$ cat src/rtl/prsg_checker_sat_cnt.sv
// ---------------------------------------------------------------------------
// sat_cnt
// Width-parameterised saturating up-counter.
//   clk   : clock, posedge
//   rst   : synchronous reset, active-low
//   clr_i : synchronous clear; applied before a same-cycle increment
//   inc_i : increment by one, holds at all-ones
//   cnt_o : registered count
// ---------------------------------------------------------------------------
module sat_cnt #(
    parameter int W = 16
) (
    input  logic         clk,
    input  logic         rst,
    input  logic         clr_i,
    input  logic         inc_i,
    output logic [W-1:0] cnt_o
);

    logic [W-1:0] cnt_q;

    // Clear takes priority but a coincident increment still lands, so the
    // cleared count starts at one rather than losing that event.
    always_ff @(posedge clk) begin
        if (!rst) begin
            cnt_q <= '0;
        end else if (clr_i) begin
            cnt_q <= inc_i ? W'(1) : '0;
        end else if (inc_i && (cnt_q != '1)) begin
            cnt_q <= cnt_q + W'(1);
        end
    end

    assign cnt_o = cnt_q;

endmodule

$ cat config.mk
export PLATFORM = ihp-sg13g2
export DESIGN_NAME = sat_cnt
export DESIGN_NICKNAME = d
export VERILOG_FILES = /design/src/rtl/prsg_checker_sat_cnt.sv
export SDC_FILE = /design/constraint.sdc
export NUM_CORES = 1
export LEC_CHECK = 0
export BUFFER_PORTS_ARGS = -buffer_cell sg13g2_buf_2
export CORE_AREA = 18 18 81 84
export CTS_CLUSTER_SIZE = 5
export DETAILED_ROUTE_END_ITERATION = 7
export DIE_AREA = 0 0 99 102
export GPL_TIMING_DRIVEN = 0
export PLACE_DENSITY = 0.7
export SETUP_SLACK_MARGIN = 0.1
export SLEW_MARGIN = 0
export SYNTH_ARGS = -nofsm -noshare
export SYNTH_HDL_FRONTEND = slang
export SYNTH_SLANG_ARGS = --single-unit
$ cat constraint.sdc
create_clock -name clk -period 1.5 [get_ports clk]
set_input_delay 0.45 -clock clk [delete_from_list [all_inputs] [get_ports clk]]
set_output_delay 0.45 -clock clk [all_outputs]
set_load 0.01 [all_outputs]
==> results of run 1 <==
==> per-stage QoR <==
stage | worst slack (ps) | power, W | util (%)
6_report | 186 | 0.000756 | 47.5
2_1_floorplan | 251 | 0.000598 | -
4_1_cts | 149 | 0.000761 | 47.2
3_3_place_gp | 37.2 | 0.000606 | 45.7
5_1_grt | 75.5 | 0.000780 | 47.5
3_5_place_dp | 3.15 | 0.000608 | 46.1
==> cells by family after synthesis <==
logic type	Yosys count
AND/OR/NAND/NOR	48
buffers and inverters	5
flip-flops	16
AO/OA/AOI/OAI	26
other	1
==> power breakdown <==
| part | switching, W | internal, W |
|---|---|---|
| Combinational | 0.0000138 | 0.00000692 |
| Sequential | 0.00000193 | 0.000577 |
| Clock | 0.0000898 | 0.0000658 |
| Total | 0.000105 | 0.000650 |
==> cells in the final DEF (no fill, tap or decap), types with 2 or more instances in the layout <==
master,n
nor2b_1,3
inv_1,3
a21oi_1,18
nand3_1,5
nor4_2,2
nand2b_1,2
dfrbpq_1,16
nor2_1,7
and4_1,3
o21ai_1,8
or3_1,2
nand4_1,4
nand2_1,4
tiehi,16
nor3_1,7
and3_1,5
buf_1,4
buf_2,24
==> final timing paths <==
path | slack (ps) | to | from | cells after the start
setup / recovery | 190 | cnt_o[12] | inc_i | 5
hold / removal | 310 | cnt_o[15] | cnt_o[15] | 2
setup reg to reg | 200 | cnt_o[12] | cnt_o[9] | 4
hold reg to reg | 310 | cnt_o[15] | cnt_o[15] | 2
==> per-layer routing <==
layer	up-vias	global-route usage [%]	part of all wire, %	wire, µm
Metal3	11	6.84	44	1290
Metal1	433	-	-	-
Metal4	0	0	1.2	36
Metal2	343	11.2	55	1630
Metal5	-	0	0	0
==> synth_stat cells, types with 3 or more instances <==
cell      count
a21oi_1      18
nand2_1       4
nor3_1        7
nand4_1       4
nor2_1        7
nor2b_1       3
o21ai_1       8
and3_1        5
nand3_1       5
and4_1        3
dfrbpq_1     16
inv_1         3
==> final cells by class <==
class,instances,share of cell area (%)
Buffer,2,0.763
Clock buffer,5,2.38
Inverter,3,0.858
Multi-Input combinational cell,74,38.9
Sequential cell,16,41.2
Tie cell,16,6.10
Timing Repair Buffer,21,9.82
==> worst max-delay path, delay by kind of cell <==
family / cells / cell delay [ps]
and+or+nand+nor: 4 / 850
buffers and inverters: 1 / 80
==> impl_metrics.toml, run 1 <==
[status]
outcome = "finished, final reports clean"

[logic_synthesis]
yosys.area_share.simple_pct = 31.8
seq_area_frac_synth_pct = 50.5
synth-seq-cells = 16
synth.avg_cell_area_um2 = 16.2
synth_ff_type = "dfrbpq_1"
yosys.area_share.xor_xnor_pct = 0
yosysTopAreaCell = "dfrbpq_1"
syn_area_um2 = 1550
yosysWarningCount = 1
synth_mux_area_share_pct = 0
synth_compound_gate_area_share_pct = 15.2
synth.distinct_cells = 21
netlist_instances = 96
synth_comb_area_leader = "simple AND/OR/NAND/NOR gates"
synth_top_area_share_pct = 50.5
synth_area_leaders = "dfrbpq_1 51%, a21oi_1 11%, o21ai_1 4.7%"

[place]
port_buffers = 19
dp_hpwl_um = 2310
placed_cell_area_um2 = 1850
gp_congestion = 0.470
dp.cells = 132

[cts]
cts_tree = "done"
clk_latency_ps = 190
htree_levels = 2
cts_root_buffer = "buf_2"
numClockSinks = 16
cts-resized-gates = 0
cts_buffers = 5
clockBufferDepth = 2
path_clk_slew_ps = 50
postCtsSetupBuffers = 0
cts_hold_buf = 0

[layout]
nets = 143
areaGrowthSynthToFinish_pct = 22.7
fin_cells = 137
drive_gt1_share_pct = 20.4
largest_register_ffs = 16
nFillCells = 245
multi_input_area_um2 = 740
num_antenna_cells = 0
final-seq-area_um2 = 784
fin_area_um2 = 1900

[sta]
whs_ps = 309
finalHoldViolations = 0
rsz0062_at_grt = "true"
max_freq_mhz = 761
finClkSkew_ps = 10.4
layout_min_cycle_time_ps = 1310
fanout_violations = 0
maxSlewHeadroom_pct = 86.1
max_slew.worst_pin.slew_ps = 350
setup-violations-final = 0
setup_tns_ps = 0
slew_viol_final = 0
post-route-period-util_pct = 87.6

[min_path]
holdCritPathClass = "reg -> reg"

[floorplan]
die_h_um = 102
core_um2 = 4010
boundaryPins = 20
initial_utilization_pct = 38.7
tap-cell-count = 0
num_rows = 17
fp.dieW_um = 99
dieArea_um2 = 10100

[worst_setup_path]
startpoint_type = "primary input"
crit_path_end_kind = "flop"
crit_type = "in -> reg"
slowest_delay_ps = 360
cp_slowest_cell = "nor4_2"
critical_path_arrival_ps = 1370
path_cells = "buf_2 > nand3_1 > nor4_2 > and4_1 > nor3_1"
crit_fanout = 8
required_ps = 1560

[routing]
wire_per_inst_um = 21.6
vias = 787
drc = 0
drtIter0Drc = 59
postRouteAntennaNets = 0
drt-total-wl_um = 2960
dr.pass1.iters = 4
routed_via_density = 5.74

[global_route]
grt_max_degree = 9
grt_pass1_wl_um = 4850
first_global_vias = 809
grt_usage_pct = 4.41
antenna_found_initial = 0
grt_remaining_overflow = 0

[pwr]
leakagePower_nw = 137
ir_drop_mv = 2.79
powerDensity_nw_per_um2 = 397

[run]
max_cap_viol_count = 0
No activity file was read; power rests on OpenSTA's default activity.
==> inputs of run 2 (changes only) <==
--- a/config.mk
+++ b/config.mk
@@ -6,10 +6,10 @@
 export NUM_CORES = 1
 export LEC_CHECK = 0
 export BUFFER_PORTS_ARGS = -buffer_cell sg13g2_buf_2
-export CORE_AREA = 18 18 81 84
+export CORE_AREA = 22 22 85 88
 export CTS_CLUSTER_SIZE = 5
 export DETAILED_ROUTE_END_ITERATION = 7
-export DIE_AREA = 0 0 99 102
+export DIE_AREA = 0 0 107 110
 export GPL_TIMING_DRIVEN = 0
 export PLACE_DENSITY = 0.7
 export SETUP_SLACK_MARGIN = 0.1
==> constraint.sdc (replaced) <==
create_clock -name clk -period 1.65 [get_ports clk]
set_input_delay 0.495 -clock clk [delete_from_list [all_inputs] [get_ports clk]]
set_output_delay 0.495 -clock clk [all_outputs]
set_load 0.01 [all_outputs]
==> impl_metrics.toml, run 2 (synthesized netlist as in run 1, its figures left out) <==
[layout]
final_cell_mix = "24 x buf_2, 18 x a21oi_1, 16 x dfrbpq_1, 16 x tiehi, 8 x o21ai_1"
areaGrowthSynthToFinish_pct = 22.0
largest_register_ffs = 16
nets = 143
fin_area_um2 = 1890
drive_gt1_share_pct = 19.7
num_antenna_cells = 0
nFillCells = 243
final_common_cell = "buf_2"

[worst_setup_path]
r2r-start = "cnt_o[11]"
required_ps = 1700
cp-startpoint = "cnt_o[11]"
critical_path_arrival_ps = 1390
crit_type = "reg -> reg"
crit_fanout = 8
crit_path_end_kind = "flop"
startpoint_type = "flop"

[routing]
drtIter0Drc = 63
dr.pass1.iters = 4
postRouteAntennaNets = 0
drc = 0
vias = 819
metal2Wirelength_um = 1690
wl_metal3_um = 1210
wire_per_inst_um = 21.9
drt-total-wl_um = 2990
routed_via_density = 5.98
highest_layer = "Metal5"
metal4_length_um = 100

[sta]
max_freq_mhz = 747
layout_setup_ws_ps = 312
finalHoldViolations = 0
post-route-period-util_pct = 81.1
max_slew.worst_pin.slew_ps = 399
layout_min_cycle_time_ps = 1340
slew_viol_final = 0
rsz0062_at_grt = "false"
whs_ps = 320
fanout_violations = 0
maxSlewHeadroom_pct = 84.1
setup_tns_ps = 0
setup-violations-final = 0
finClkSkew_ps = 3.06

[global_route]
grt_usage_pct = 3.90
antenna_found_initial = 0
first_global_vias = 795
grt_pass1_wl_um = 4710
grt_remaining_overflow = 0
grt_max_degree = 9

[floorplan]
core_um2 = 4040
dieArea_um2 = 11800
die_h_um = 110
initial_utilization_pct = 38.4
num_rows = 17
tap-cell-count = 0
boundaryPins = 20
fp.dieW_um = 107

[cts]
cts_hold_buf = 0
clockBufferDepth = 2
path_clk_slew_ps = 50
postCtsSetupBuffers = 0
htree_levels = 2
cts-resized-gates = 0
cts_root_buffer = "buf_2"
cts_tree = "done"
numClockSinks = 16
clk_latency_ps = 180
cts_buffers = 5

[place]
pre_cts_slack_ps = 155
port_buffers = 19
gp_congestion = 0.477
placed_cell_area_um2 = 1850
dp_hpwl_um = 2310

[pwr]
power_w = 0.000684
ir_drop_mv = 1.94
powerDensity_nw_per_um2 = 361
leakagePower_nw = 140

[status]
outcome = "finished, final reports clean"

[min_path]
worstHoldStart = "cnt_o[15]"
holdCritPathClass = "reg -> reg"

[run]
max_cap_viol_count = 0
## run 2: cell count changes in the layout (fill, tap and decap cells not counted)
cell	change
nor4_2	-1
nor4_1	+1
## run 2: worst paths after layout
path	cells past startpoint	slack, ps	endpoint
worst max-delay path	5	310	cnt_o[1]
worst min-delay path	2	320	cnt_o[15]
worst max register to register	5	310	cnt_o[1]
worst min register to register	2	320	cnt_o[15]
## run 2: metal layers
layer	GRT usage [%]	vias up
Metal1	-	432
Metal2	10.2	366
Metal3	5.89	19
Metal4	0	2
Metal5	0	-
## run 2: area by class of cell
type	count	area (µm²)	area share (%)
clock buffer	5	45.4	2.40
buffer	2	14.5	0.767
inverter	3	16.3	0.863
sequential	16	784	41.4
tie	16	116	6.14
multi-input combinational	74	729	38.5
timing repair buffer	21	187	9.88
## run 2: per-stage QoR
step	instances	util (%)
floorplan	111	-
global placement	130	45.4
detailed placement	132	45.7
CTS	137	46.8
global route	137	46.8
finish	137	46.8
## run 2: critical path, stage by stage, from the launching register on
cell and delay (ps):
dfrbpq_1 190, buf_1 140, nand4_1 190, nor4_1 380
a21oi_1 180, nor3_1 120
## run 2: power by group
part	internal [W]	switching, W	total [W]
Combinational	0.00000629	0.0000126	0.0000189
Clock	0.0000597	0.0000780	0.000138
Sequential	0.000525	0.00000172	0.000527
Total	0.000591	0.0000923	0.000684
